==> src/rtl/hd_mux_rr_if.sv <==
// Handshake bundle between N_CH upstream channels, the mux, and one downstream sink.
// The mux uses the slave view; the producer/consumer side uses the master view.
interface hd_mux_rr_if #(
  parameter int N_CH  = 4,
  parameter int WIDTH = 8
);
  localparam int SELW = (N_CH > 1) ? $clog2(N_CH) : 1;

  logic [N_CH*WIDTH-1:0] a;
  logic [N_CH-1:0]       a_vld;
  logic [N_CH-1:0]       a_rdy;
  logic [SELW-1:0]       sl;
  logic [WIDTH-1:0]      z;
  logic                  z_vld;
  logic                  z_rdy;
  logic [SELW-1:0]       z_ch;

  modport master (
    output a, a_vld, sl, z_rdy,
    input  a_rdy, z, z_vld, z_ch
  );

  modport slave (
    input  a, a_vld, sl, z_rdy,
    output a_rdy, z, z_vld, z_ch
  );
endinterface

==> src/rtl/hd_mux_rr.sv <==
// N-channel valid/ready mux with a one-deep registered output stage.
// Arbitration is round-robin, fixed lowest-index priority, or direct select via sl.
module hd_mux_rr #(
  parameter int N_CH  = 4,
  parameter int WIDTH = 8,
  parameter int MODE  = 0
) (
  input logic         clk,
  input logic         rst,
  hd_mux_rr_if.slave  bus
);
  localparam int SELW = (N_CH > 1) ? $clog2(N_CH) : 1;

  logic [WIDTH-1:0] z_q;
  logic             z_vld_q;
  logic [SELW-1:0]  z_ch_q;
  logic [SELW-1:0]  ptr_q;

  logic             load_ok;
  logic             gnt_found;
  logic [SELW-1:0]  gnt_idx;
  logic [WIDTH-1:0] gnt_data;
  logic             xfer;

  // The output register can take a new beat when empty or being drained this cycle.
  assign load_ok = !z_vld_q || bus.z_rdy;
  assign xfer    = !rst && load_ok && gnt_found;

  // NOTE: every signal assigned here gets a default first so no latch is inferred.
  always_comb begin
    gnt_found = 1'b0;
    gnt_idx   = '0;
    if (MODE == 2) begin
      for (int i = 0; i < N_CH; i++) begin
        if (bus.a_vld[i] && bus.sl == SELW'(i)) begin
          gnt_found = 1'b1;
          gnt_idx   = SELW'(i);
        end
      end
    end else begin
      // Round-robin: first scan channels at/above ptr, then wrap to the lowest.
      if (MODE == 0) begin
        for (int i = 0; i < N_CH; i++) begin
          if (!gnt_found && bus.a_vld[i] && SELW'(i) >= ptr_q) begin
            gnt_found = 1'b1;
            gnt_idx   = SELW'(i);
          end
        end
      end
      for (int i = 0; i < N_CH; i++) begin
        if (!gnt_found && bus.a_vld[i]) begin
          gnt_found = 1'b1;
          gnt_idx   = SELW'(i);
        end
      end
    end
  end

  always_comb begin
    gnt_data  = '0;
    bus.a_rdy = '0;
    for (int i = 0; i < N_CH; i++) begin
      if (gnt_idx == SELW'(i)) begin
        gnt_data     = bus.a[i*WIDTH +: WIDTH];
        bus.a_rdy[i] = xfer;
      end
    end
  end

  // NOTE: sequential state uses non-blocking assignments so all registers update together.
  always_ff @(posedge clk or posedge rst) begin
    if (rst) begin
      z_q     <= '0;
      z_vld_q <= 1'b0;
      z_ch_q  <= '0;
      ptr_q   <= '0;
    end else if (xfer) begin
      z_q     <= gnt_data;
      z_ch_q  <= gnt_idx;
      z_vld_q <= 1'b1;
      if (MODE == 0) begin
        ptr_q <= (gnt_idx == SELW'(N_CH - 1)) ? '0 : gnt_idx + SELW'(1);
      end
    end else if (bus.z_rdy) begin
      z_vld_q <= 1'b0;
    end
  end

  assign bus.z     = z_q;
  assign bus.z_vld = z_vld_q;
  assign bus.z_ch  = z_ch_q;
endmodule

==> src/flat_wrapper.sv <==
// flat-port wrapper written by rule: the top's interface ports become plain ports
module hd_mux_rr_flat 
#(
  parameter int N_CH  = 4,
  parameter int WIDTH = 8,
  parameter int MODE  = 0
)
  (clk, rst, bus_a, bus_a_vld, bus_sl, bus_z_rdy, bus_a_rdy, bus_z, bus_z_vld, bus_z_ch);
  hd_mux_rr_if #(.N_CH(N_CH), .WIDTH(WIDTH)) bus_i ();
  input logic clk;
  input logic rst;
  input wire logic [$bits(bus_i.a)-1:0] bus_a;
  input wire logic [$bits(bus_i.a_vld)-1:0] bus_a_vld;
  input wire logic [$bits(bus_i.sl)-1:0] bus_sl;
  input wire logic [$bits(bus_i.z_rdy)-1:0] bus_z_rdy;
  output wire logic [$bits(bus_i.a_rdy)-1:0] bus_a_rdy;
  output wire logic [$bits(bus_i.z)-1:0] bus_z;
  output wire logic [$bits(bus_i.z_vld)-1:0] bus_z_vld;
  output wire logic [$bits(bus_i.z_ch)-1:0] bus_z_ch;
  assign bus_i.a = bus_a;
  assign bus_i.a_vld = bus_a_vld;
  assign bus_i.sl = bus_sl;
  assign bus_i.z_rdy = bus_z_rdy;
  assign bus_a_rdy = bus_i.a_rdy;
  assign bus_z = bus_i.z;
  assign bus_z_vld = bus_i.z_vld;
  assign bus_z_ch = bus_i.z_ch;
  hd_mux_rr #(.N_CH(N_CH), .WIDTH(WIDTH), .MODE(MODE)) u_core (.clk(clk), .rst(rst), .bus(bus_i));
endmodule
==> config.mk <==
export PLATFORM = ihp-sg13g2
export DESIGN_NAME = hd_mux_rr_flat
export DESIGN_NICKNAME = d
export VERILOG_FILES = /design/src/rtl/hd_mux_rr_if.sv /design/src/rtl/hd_mux_rr.sv /design/src/flat_wrapper.sv
export SDC_FILE = /design/constraint.sdc
export NUM_CORES = 1
export LEC_CHECK = 0
export ABC_CLOCK_PERIOD_IN_PS = 1600
export BUFFER_PORTS_ARGS = -buffer_cell sg13g2_buf_2
export CORE_UTILIZATION = 25
export DETAILED_ROUTE_END_ITERATION = 10
export PLACE_DENSITY_LB_ADDON = 0.25
export SYNTH_ARGS = -nofsm -noshare
export SYNTH_HDL_FRONTEND = slang
export SYNTH_SLANG_ARGS = --single-unit
==> constraint.sdc <==
create_clock -name clk -period 1.6 [get_ports clk]
set_input_delay 0.16 -clock clk [delete_from_list [all_inputs] [get_ports clk]]
set_output_delay 0.16 -clock clk [all_outputs]
set_load 0.03 [all_outputs]
* Word-level counts from Yosys, hierarchy flattened
Cells that the tools add are included.
** Word-level totals
- Output and inout bits :: 15
- Bits in registers :: 13
** Operators by class
- Magnitude comparators :: 3
- Add/sub/neg operators :: 1
- Reductions and logical operators :: 24
- Multiplexer cells :: 26
- Eq/ne operators :: 3
** Operators by type and width (number)
- $mux W8 :: 4
- $mux W1 :: 15
- $mux W2 :: 7
- $logic_and A1 B1 Y1 :: 12
- $logic_not A1 Y1 :: 9
- $eq A2 B2 Y1 const B :: 2
- $ge A1 B2 Y1 const A :: 2
- $add A2 B1 Y2 const B :: 1
- $eq A2 B1 Y1 const B :: 1
- $ge A2 B2 Y1 const A :: 1
- $logic_not A2 Y1 :: 1
- $reduce_bool A2 Y1 :: 1
- $logic_or A1 B1 Y1 :: 1

* Logic depth before layout (Yosys ltp)
Gate-level depths: netlist (run 1).
- Word-level depth :: 31
- Depth in mapped cells :: 7

* Least setup slack after synthesis (run 1)
Ideal clock, no wire load.
- Kind :: in2out
- From :: input port rst
- To :: output port bus_a_rdy[0]
- Stages :: 5
- Slack :: 505 ps
- Data arrival time :: 935 ps
- Path buffers :: 1
- Data required time :: 1440 ps
- Path through :: inv_1 nand3_1 nor2_1 buf_4 and2_1
** On the way
- Cells in the longest elaborated chain, start to end :: 4
** RTL lines
- start: declaration :: RTL line flat_wrapper.sv:11 : input logic rst;
- $logic_not A1 Y1 :: RTL line hd_mux_rr.sv:27 : assign xfer = !rst && load_ok && gnt_found;
- $logic_and A1 B1 Y1 (2 in series) :: RTL line hd_mux_rr.sv:27
- $mux W1 :: RTL line hd_mux_rr.sv:63 : if (gnt_idx == SELW'(i)) begin
- end: declaration :: RTL line flat_wrapper.sv:16 : output wire logic [$bits(bus_i.a_rdy)-1:0] bus_a_rdy;
No other way between the ends.

* Worst setup path after layout (run 1)
- From :: register u_core.ptr_q[1]
- To :: output port bus_a_rdy[3]
** On the way
- Cells in the longest elaborated chain, start to end :: 28
- Elaborated cells on any way between the ends :: 38
- Those cells by class :: order compare (3); eq/ne (1); mux (16); reduce/logical (18)
** RTL lines
- start: declaration :: RTL line hd_mux_rr.sv:17 : logic [SELW-1:0] ptr_q;
- start signal: assignment :: RTL line hd_mux_rr.sv:82 : ptr_q <= (gnt_idx == SELW'(N_CH - 1)) ? '0 : gnt_idx + SELW'(1);
- $ge A1 B2 Y1 :: RTL line hd_mux_rr.sv:44 : if (!gnt_found && bus.a_vld[i] && SELW'(i) >= ptr_q) begin
- $logic_and A1 B1 Y1 :: RTL line hd_mux_rr.sv:44
- $mux W1 :: RTL line hd_mux_rr.sv:44
- $logic_not A1 Y1 :: RTL line hd_mux_rr.sv:44
- $logic_and A1 B1 Y1 (2 in series) :: RTL line hd_mux_rr.sv:44
- $mux W1 :: RTL line hd_mux_rr.sv:44
- $logic_not A1 Y1 :: RTL line hd_mux_rr.sv:44
- $logic_and A1 B1 Y1 (2 in series) :: RTL line hd_mux_rr.sv:44
- [... 10 more ...]
- $logic_not A1 Y1 :: RTL line hd_mux_rr.sv:51 : if (!gnt_found && bus.a_vld[i]) begin
- $logic_and A1 B1 Y1 :: RTL line hd_mux_rr.sv:51
- $mux W1 :: RTL line hd_mux_rr.sv:51
- $logic_not A1 Y1 :: RTL line hd_mux_rr.sv:51
- $logic_and A1 B1 Y1 :: RTL line hd_mux_rr.sv:51
- $mux W2 / $mux W1 (equally long branches) :: RTL line hd_mux_rr.sv:51
- $eq A2 B2 Y1 / $logic_and A1 B1 Y1 (equally long branches) :: RTL line hd_mux_rr.sv:63, hd_mux_rr.sv:27
- $mux W1 * :: RTL line hd_mux_rr.sv:63
Every way passes the cells marked *; elsewhere a longest branch is shown, timed or not.

==> metrics.csv, run 1 <==
stage,metric,value,unit
grt,initial antenna violation count,0,
clock_network,Max Root-Sink Buffers,2,
finish,Post-Layout Inst Area,2160,µm²
clock_network,clock tree from TritonCTS,done,
pwr,total power,1.14,mW
clock_network,worst skew pair latency,0.18,ns
critical_path,CP Capture Type,output port,
clock_network,hold_buf cts,0,
placed_design,number of I/O port buffers,53,
sta,Tcrit/Tclk final,86.4,%
finish,layout cell share with drive strength beyond 1,31.7,%
pwr,combinational share of power,35.1,%
hold_path,min-delay src,rst,
detailed_routing,Routed Antenna Nets,0,
floorplanning,# rows,20,
clock_network,Post-CTS Setup Bufs,0,
pwr,pwr/cell area,527,nW/µm²
synth,post-synthesis sequential area ratio,39.8,%
sta,Final Max Tran Viols,0,
sta,Worst Skew,0.00503,ns
synth,post-synthesis mux area share,0,%
synth,XOR/XNOR Fraction of Synth Area,0,%
floorplanning,Well Taps,0,
clock_network,clock root cell,buf_4,
pwr,static leakage,249,nW
job,Max Cap Viol,0,
synth,Area contributors post-synth,"dfrbpq_1, nand3_1, a21o_1, nand2_1, nand4_1",
sta,min cycle time layout,1.38,ns
pwr,Flop pwr share,52.0,%
sta,RSZ-0062 raised after global routing,no,
synth,Ys Warns,1,
sta,slew margin rel.,86.4,%
detailed_routing,via-per-instance ratio,5.77,
grt,gr usage total,5.21,%
synth,Syn Inst Count,116,
detailed_routing,DRT Pass-1 Iters,4,
critical_path,r2r startpoint,u_core.ptr_q[1],
floorplanning,initial core utilization,26.6,%
placed_design,DPL Wire Length,4.10,mm
pwr,P_int,782,µW
grt,vias in the first global route,1103,
synth,Synth Cell Area,1600,µm²
pwr,Net Sw Frac,31.2,%
clock_network,CTS resizes,0,
pwr,NetSw,354,µW
detailed_routing,final wirelength,4.89,mm
clock_network,CTS Buf Count,3,
pwr,clock share of power,12.9,%
placed_design,dpl cell area,2110,µm²
sta,final hold vios,0,
critical_path,Crit Path Category,reg -> out,
critical_path,CP Data Required Time,1.44,ns
synth,post-synthesis compound-gate area fraction,16.1,%
sta,max-fanout violation count,0,
sta,Worst-Margin Slew,0.340,ns
critical_path,Worst Reg-to-Reg Cells,6,
critical_path,critical path peak fanout,5,
floorplanning,Die H,115,µm
sta,Setup Viol. Count Final,0,
detailed_routing,Iter 0 DRT Violations,65,
grt,largest net degree at the start of global routing,9,
detailed_routing,routed vias,1039,
synth,#FFs+latches synth,13,
grt,wire length of the first global-routing pass,7.30,mm
synth,most common cell in the synthesized netlist,nand3_1,
hold_path,worst hold stages,2,
grt,total gr overflow,0,
hold_path,WHS Endpoint,u_core.bus.z_vld,
synth,syn_nets,157,
synth,Synth top cells by count,"nand3_1, nand2_1, dfrbpq_1",
synth,simple logic cell fraction of the synthesized area,37.0,%
clock_network,Clock Pin Slew Worst Setup and Hold Paths,0.05,ns
placed_design,GP Congestion,0.517,
synth,"Primary FF master, synth",dfrbpq_1,
floorplanning,die area,13200,µm²
finish,diode count,0,
pwr,Worst VDD drop,0.00409,V
synth,Avg Inst Size Synth,13.8,µm²
critical_path,register-to-register setup slack,0.38,ns
finish,area grow syn2layout,34.8,%
synth,top-area cell type share of the netlist area,39.8,%
finish,Final nets,222,
critical_path,worst r2r dst,u_core.bus.z[7],
clock_network,clk sinks,13,
sta,fmax,723,MHz
floorplanning,Die W,115,µm
hold_path,Hold Path Class,in -> reg,
detailed_routing,residual DRC count,0,
critical_path,CP Launch Type,flop,
floorplanning,I/O pin count,56,
synth,synth unique cells,21,
critical_path,critical path arrival,1.22,ns
synth,largest family of logic cells by synthesized area,simple AND/OR/NAND/NOR gates,
finish,Layout Utilization,35.8,%
floorplanning,core footprint,6020,µm²
sta,Setup TNS,0,ns
status,outcome,completed,
clock_network,H-tree depth,1,
synth,cell taking the most area after synthesis,dfrbpq_1,
detailed_routing,wire length per cell,27.1,µm
==> final cells by class <==
| type | count | area [µm²] |
|---|---|---|
| Multi-Input combinational cell | 89 | 849 |
| Clock inverter | 1 | 5.44 |
| Timing Repair Buffer | 68 | 590 |
| Clock buffer | 3 | 43.5 |
| Fill cell | 412 | 3870 |
| Inverter | 6 | 32.7 |
| Sequential cell | 13 | 637 |
==> cell families after synthesis <==
kind of cell	after synthesis
AND/OR/NAND/NOR	67
AO/OA/AOI/OAI	22
buffers and inverters	14
flip-flops	13
==> cell usage in the layout, fill, tap and decap left out <==
| cell type | instances |
|---|---|
| or4_1 | 1 |
| buf_4 | 3 |
| a22oi_1 | 1 |
| inv_1 | 7 |
| nand2_1 | 18 |
| nand3_1 | 25 |
| or2_1 | 2 |
| buf_1 | 15 |
| and3_1 | 1 |
| nand2b_1 | 3 |
| a21oi_2 | 1 |
| dfrbpq_1 | 13 |
| a221oi_1 | 2 |
| and2_1 | 3 |
| nor2b_1 | 2 |
| o21ai_1 | 6 |
| nor2_1 | 4 |
| buf_2 | 53 |
| a21oi_1 | 1 |
| a21o_1 | 11 |
| nand4_1 | 8 |
==> worst max path at each step <==
| stage | startpoint | end | slack, ns | depth (start not counted) |
|---|---|---|---|---|
| 2_1_floorplan | rst | bus_a_rdy[0] | 0.50 | 5 |
| 3_5_place_dp | bus_a_vld[0] | u_core.bus.z[7] | 0.34 | 7 |
| 6_report | u_core.ptr_q[1] | bus_a_rdy[3] | 0.22 | 7 |
| 5_1_grt | u_core.ptr_q[1] | bus_a_rdy[3] | 0.1 | 7 |
| 3_3_place_gp | bus_a_vld[0] | u_core.bus.z[0] | 0.38 | 7 |
| 4_1_cts | u_core.ptr_q[1] | bus_a_rdy[3] | 0.22 | 7 |
==> metrics by stage <==
stage	setup WS [ns]	hold slack (ns)	std cells
global route	0.0960	0.114	180
detailed placement	0.340	0.278	176
global placement	0.380	0.279	176
finish	0.217	0.122	180
floorplan	0.505	0.242	116
CTS	0.215	0.116	180
==> worst max-delay path: stages (launching register included) <==
cell and delay [ns]:
dfrbpq_1 0.23, nor2b_1 0.06, o21ai_1 0.11, buf_1 0.16, buf_1 0.16, nand2_1 0.11
nor2_1 0.09, buf_2 0.13
==> power groups by stage <==
stage	combinational [mW]	sequential, mW	clock [mW]
final	0.399	0.591	0.146
after floorplan	0.174	0.669	0
after CTS	0.404	0.593	0.151
after detailed placement	0.403	0.598	0
after global placement	0.398	0.598	0
after global routing	0.437	0.600	0.166
==> sequential cells by signal, indices dropped and copies added, names as in the netlist <==
name              count
u_core.bus.z_vld      1
u_core.bus.z_ch       2
u_core.bus.z          8
u_core.ptr_q          2
==> metal layers <==
layer	vias up	wire length [µm]	global-route usage, %
Metal2	468	2320	12.0
Metal3	20	2470	9.14
Metal5	-	0	0
Metal4	0	103	0
Metal1	551	-	-
(Power assumes the default switching activity.)
==> run 2, diff against run 1 <==
--- a/config.mk
+++ b/config.mk
@@ -7,7 +7,7 @@
 export LEC_CHECK = 0
 export ABC_CLOCK_PERIOD_IN_PS = 1600
 export BUFFER_PORTS_ARGS = -buffer_cell sg13g2_buf_2
-export CORE_UTILIZATION = 25
+export CORE_UTILIZATION = 37
 export DETAILED_ROUTE_END_ITERATION = 10
 export PLACE_DENSITY_LB_ADDON = 0.25
 export SYNTH_ARGS = -nofsm -noshare
==> run 2 against run 1 <==
Effect of this change: count of clock-buffer cells in the layout unchanged; global-route usage up 1.0 points; sequential share of layout area up 0.10 points; highest routed layer unchanged; largest power group unchanged.
==> metrics.csv, run 2 (synthesis gave the netlist of run 1 again) <==
stage,metric,value,unit
clock_network,Post-CTS Setup Bufs,0,
finish,Post-Layout Inst Area,2150,µm²
floorplanning,I/O pin count,56,
critical_path,critical path arrival,1.21,ns
grt,largest net degree at the start of global routing,9,
placed_design,DPL Wire Length,3.66,mm
finish,area grow syn2layout,34.4,%
critical_path,critical path peak fanout,5,
hold_path,Hold Path Class,in -> reg,
sta,Worst-Margin Slew,0.265,ns
pwr,Worst VDD drop,0.00302,V
floorplanning,die area,10200,µm²
floorplanning,initial core utilization,38.1,%
detailed_routing,Iter 0 DRT Violations,62,
grt,total gr overflow,0,
pwr,total power,1.10,mW
sta,Setup Viol. Count Final,0,
finish,most frequent cells in the layout,"buf_2, nand3_1, nand2_1, buf_1, dfrbpq_1",
placed_design,number of I/O port buffers,53,
placed_design,dpl cell area,2100,µm²
detailed_routing,DRT Pass-1 Iters,4,
grt,gr usage total,6.24,%
status,outcome,completed,
sta,Final Max Tran Viols,0,
placed_design,GP Congestion,0.521,
floorplanning,Well Taps,0,
clock_network,clock tree from TritonCTS,done,
hold_path,worst hold stages,2,
sta,slew margin rel.,89.4,%
detailed_routing,wire length per cell,24.2,µm
finish,"commonest non-fill, non-tap cell in the layout",buf_2,
finish,FILL cells,266,
clock_network,CTS resizes,0,
floorplanning,Die W,101,µm
floorplanning,core footprint,4190,µm²
grt,vias in the first global route,1060,
sta,RSZ-0062 raised after global routing,no,
detailed_routing,via-per-instance ratio,5.56,
critical_path,Crit Path Category,reg -> out,
clock_network,clock root cell,buf_2,
critical_path,CP Data Required Time,1.44,ns
sta,max-fanout violation count,0,
clock_network,hold_buf cts,0,
grt,wire length of the first global-routing pass,6.82,mm
clock_network,CTS Buf Count,3,
detailed_routing,final wirelength,4.38,mm
floorplanning,Die H,101,µm
finish,diode count,0,
pwr,pwr/cell area,512,nW/µm²
clock_network,H-tree depth,1,
clock_network,Max Root-Sink Buffers,2,
sta,Tcrit/Tclk final,85.8,%
critical_path,register-to-register setup slack,0.39,ns
sta,worst hold slack,0.114,ns
detailed_routing,routed vias,1007,
sta,min cycle time layout,1.37,ns
critical_path,Worst Reg-to-Reg Cells,7,
job,Max Cap Viol,0,
clock_network,clk sinks,13,
floorplanning,# rows,17,
finish,layout cell share with drive strength beyond 1,32.0,%
clock_network,worst skew pair latency,0.18,ns
clock_network,Clock Pin Slew Worst Setup and Hold Paths,0.09,ns
sta,Worst Skew,0.0104,ns
detailed_routing,Routed Antenna Nets,0,
sta,fmax,729,MHz
pwr,static leakage,136,nW
detailed_routing,residual DRC count,0,
critical_path,CP Launch Type,flop,
finish,Final nets,223,
sta,final hold vios,0,
detailed_routing,DR WL Metal4,56,µm
grt,initial antenna violation count,0,
detailed_routing,Metal2 Routed Length,2.38,mm
finish,Largest register FFs,8,
critical_path,CP Capture Type,output port,
sta,Setup TNS,0,ns
detailed_routing,DR WL Metal3,1.95,mm
finish,Layout Utilization,51.3,%
## run 2: per-stage QoR
stage	instances	worst slack (ns)
after global placement	175	0.291
after CTS	179	0.129
after global routing	181	0.101
after detailed placement	175	0.279
final	181	0.228
after floorplan	116	0.505
## run 2: final timing paths
kind                               startpoint            endpoint
hold reg to reg            u_core.bus.z_ch[1]  u_core.bus.z_ch[1]
hold / removal                            rst    u_core.bus.z_vld
setup reg to reg              u_core.ptr_q[1]     u_core.bus.z[3]
max in group asynchronous                 rst     u_core.bus.z[5]
min in group asynchronous                 rst    u_core.bus.z_vld
setup / recovery              u_core.ptr_q[1]        bus_a_rdy[3]
## run 2: metal layers
metal / up-vias / part of all wire [%] / global-route usage, %
Metal1: 553 / - / -
Metal2: 440 / 54 / 16.5
Metal3: 14 / 44 / 9.38
Metal4: 0 / 1.3 / 0
Metal5: - / 0 / 0
## run 2: layout make-up
| cell class | instances | area, µm² | share of cell area (%) |
|---|---|---|---|
| inverters | 6 | 32.7 | 1.52 |
| flip-flops and latches | 13 | 637 | 29.6 |
| multi-input cells | 89 | 849 | 39.5 |
| clock inverters | 1 | 5.44 | 0.253 |
| repair buffers | 69 | 599 | 27.8 |
| clock buffers | 3 | 27.2 | 1.27 |
## run 2: power breakdown
group          switching (mW)  internal, mW  total, mW
logic                   0.243         0.156      0.399
clock network          0.0733        0.0399      0.113
registers              0.0337         0.556      0.590
## run 2: critical path: stages (launching register included)
cell and delay (ns):
dfrbpq_1 0.25, nor2b_1 0.05, o21ai_1 0.11, buf_1 0.15, buf_1 0.15, nand2_1 0.11, nor2_1 0.08, buf_2 0.12
==> run 3, diff against run 2 <==
--- a/config.mk
+++ b/config.mk
@@ -7,9 +7,11 @@
 export LEC_CHECK = 0
 export ABC_CLOCK_PERIOD_IN_PS = 1600
 export BUFFER_PORTS_ARGS = -buffer_cell sg13g2_buf_2
+export CORE_MARGIN = 20
 export CORE_UTILIZATION = 37
 export DETAILED_ROUTE_END_ITERATION = 10
 export PLACE_DENSITY_LB_ADDON = 0.25
+export SETUP_SLACK_MARGIN = 0.5
 export SYNTH_ARGS = -nofsm -noshare
 export SYNTH_HDL_FRONTEND = slang
 export SYNTH_SLANG_ARGS = --single-unit
==> run 3 against run 2 <==
Effect of this change: largest power group unchanged; combinational power increased by 40%; highest routed layer unchanged; cell area up 18%; worst hold slack better by 0.015 ns; global-route usage up 0.38 points; die area is 10% higher.
==> metrics.csv, run 3 (synthesis gave the netlist of run 1 again) <==
stage,metric,value,unit
finish,"commonest non-fill, non-tap cell in the layout",buf_2,
clock_network,clock tree from TritonCTS,done,
placed_design,DPL Wire Length,4.11,mm
detailed_routing,final wirelength,5.62,mm
clock_network,hold_buf cts,0,
sta,RSZ-0062 raised after global routing,yes,
detailed_routing,residual DRC count,0,
detailed_routing,wire length per cell,27.2,µm
grt,gr usage total,6.63,%
sta,final hold vios,0,
job,Max Cap Viol,0,
floorplanning,die area,11200,µm²
finish,Post-Layout Inst Area,2530,µm²
pwr,NetSw,404,µW
critical_path,CP Launch Point,u_core.ptr_q[1],
floorplanning,initial core utilization,40.5,%
clock_network,CTS Buf Count,3,
finish,diode count,0,
placed_design,dpl cell area,2090,µm²
sta,Worst Skew,0.0132,ns
critical_path,Crit Path Category,reg -> out,
grt,wire length of the first global-routing pass,7.92,mm
placed_design,number of I/O port buffers,53,
clock_network,H-tree depth,1,
detailed_routing,via-per-instance ratio,5.70,
critical_path,CP Data Required Time,1.44,ns
pwr,Net Sw Frac,32.0,%
pwr,Worst VDD drop,0.00617,V
sta,Tcrit/Tclk final,82.8,%
floorplanning,Die H,106,µm
sta,fmax,755,MHz
detailed_routing,Routed Antenna Nets,0,
floorplanning,# rows,16,
sta,Setup TNS,0,ns
critical_path,CP Capture Type,output port,
finish,FILL cells,211,
grt,total gr overflow,0,
grt,vias in the first global route,1152,
sta,final worst-path setup slack,0.275,ns
pwr,P_int,859,µW
finish,most frequent cells in the layout,"buf_2, buf_1, nand3_1, nand2_1",
detailed_routing,Iter 0 DRT Violations,79,
finish,layout cell share with drive strength beyond 1,38.6,%
finish,area grow syn2layout,58.2,%
hold_path,min-delay src,rst,
floorplanning,core footprint,3950,µm²
sta,Setup Viol. Count Final,0,
critical_path,critical path arrival,1.17,ns
pwr,clock share of power,9.0,%
clock_network,Clock Pin Slew Worst Setup and Hold Paths,0.09,ns
sta,Worst-Margin Slew,0.239,ns
sta,max-fanout violation count,0,
detailed_routing,routed vias,1180,
clock_network,Max Root-Sink Buffers,2,
critical_path,CP Launch Type,flop,
pwr,pwr/cell area,499,nW/µm²
placed_design,GP Congestion,0.550,
pwr,Flop pwr share,46.9,%
hold_path,Hold Path Class,in -> reg,
grt,largest net degree at the start of global routing,9,
floorplanning,Die W,106,µm
finish,Largest register FFs,8,
critical_path,critical path peak fanout,4,
sta,slew margin rel.,90.5,%
pwr,combinational share of power,44.1,%
finish,Final nets,249,
critical_path,r2r startpoint,u_core.ptr_q[1],
grt,initial antenna violation count,0,
pwr,static leakage,108,nW
floorplanning,I/O pin count,56,
detailed_routing,DRT Pass-1 Iters,4,
clock_network,worst skew pair latency,0.18,ns
clock_network,clk sinks,13,
floorplanning,Well Taps,0,
clock_network,clock root cell,buf_2,
placed_design,pre-CTS setup slack,0.251,ns
status,outcome,completed,
sta,Final Max Tran Viols,0,
sta,min cycle time layout,1.33,ns
[run 3: final timing paths]
path / end / slack, ns / depth (start not counted)
max: bus_a_rdy[0] / 0.27 / 6
min: u_core.bus.z_vld / 0.13 / 2
max reg2reg: u_core.bus.z[1] / 0.32 / 12
min reg2reg: u_core.bus.z_ch[1] / 0.30 / 2
max in group asynchronous: u_core.bus.z[1] / 0.86 / 4
min in group asynchronous: u_core.bus.z[2] / 0.47 / 3
[run 3: stage by stage]
| step | hold slack, ns | power (mW) | instances | util (%) |
|---|---|---|---|---|
| after global placement | 0.274 | 0.986 | 174 | 53.0 |
| after floorplan | 0.242 | 0.842 | 116 | - |
| final | 0.129 | 1.26 | 207 | 64.1 |
| after CTS | 0.121 | 1.18 | 195 | 58.8 |
| after global routing | 0.133 | 1.32 | 207 | 64.1 |
| after detailed placement | 0.281 | 0.995 | 174 | 53.0 |
[run 3: power by group through the flow]
stage | Combinational [mW] | Clock (mW) | Sequential, mW
5_1_grt | 0.594 | 0.124 | 0.601
4_1_cts | 0.468 | 0.118 | 0.590
3_3_place_gp | 0.389 | 0 | 0.597
6_report | 0.557 | 0.114 | 0.593
3_5_place_dp | 0.396 | 0 | 0.599
2_1_floorplan | 0.174 | 0 | 0.669
[run 3: routing by layer]
metal / wire (µm) / track usage, % / share of wire [%]
Metal4: 111 / 0 / 2.0
Metal2: 3180 / 17.8 / 56
Metal5: 0 / 0 / 0
Metal3: 2340 / 9.79 / 42
[run 3: area by class of cell]
| type | instances | area [µm²] | area share (%) |
|---|---|---|---|
| Clock buffer | 3 | 27.2 | 1.08 |
| Clock inverter | 1 | 5.44 | 0.215 |
| Inverter | 6 | 32.7 | 1.29 |
| Multi-Input combinational cell | 89 | 873 | 34.5 |
| Sequential cell | 13 | 640 | 25.3 |
| Timing Repair Buffer | 95 | 953 | 37.6 |
[run 3: critical path: stages (launching register included)]
cell,delay [ns]
dfrbpq_2,0.23
nor2b_2,0.05
o21ai_1,0.11
buf_2,0.12
a221oi_1,0.22
and2_2,0.17
buf_8,0.08
[run 3: timing repair]
| item | in CTS | in global routing |
|---|---|---|
| setup buffers | 17 | 12 |
| gates resized for setup | 17 | 21 |
| pin swaps | 16 | 8 |
| setup endpoints to repair | 16 | 15 |
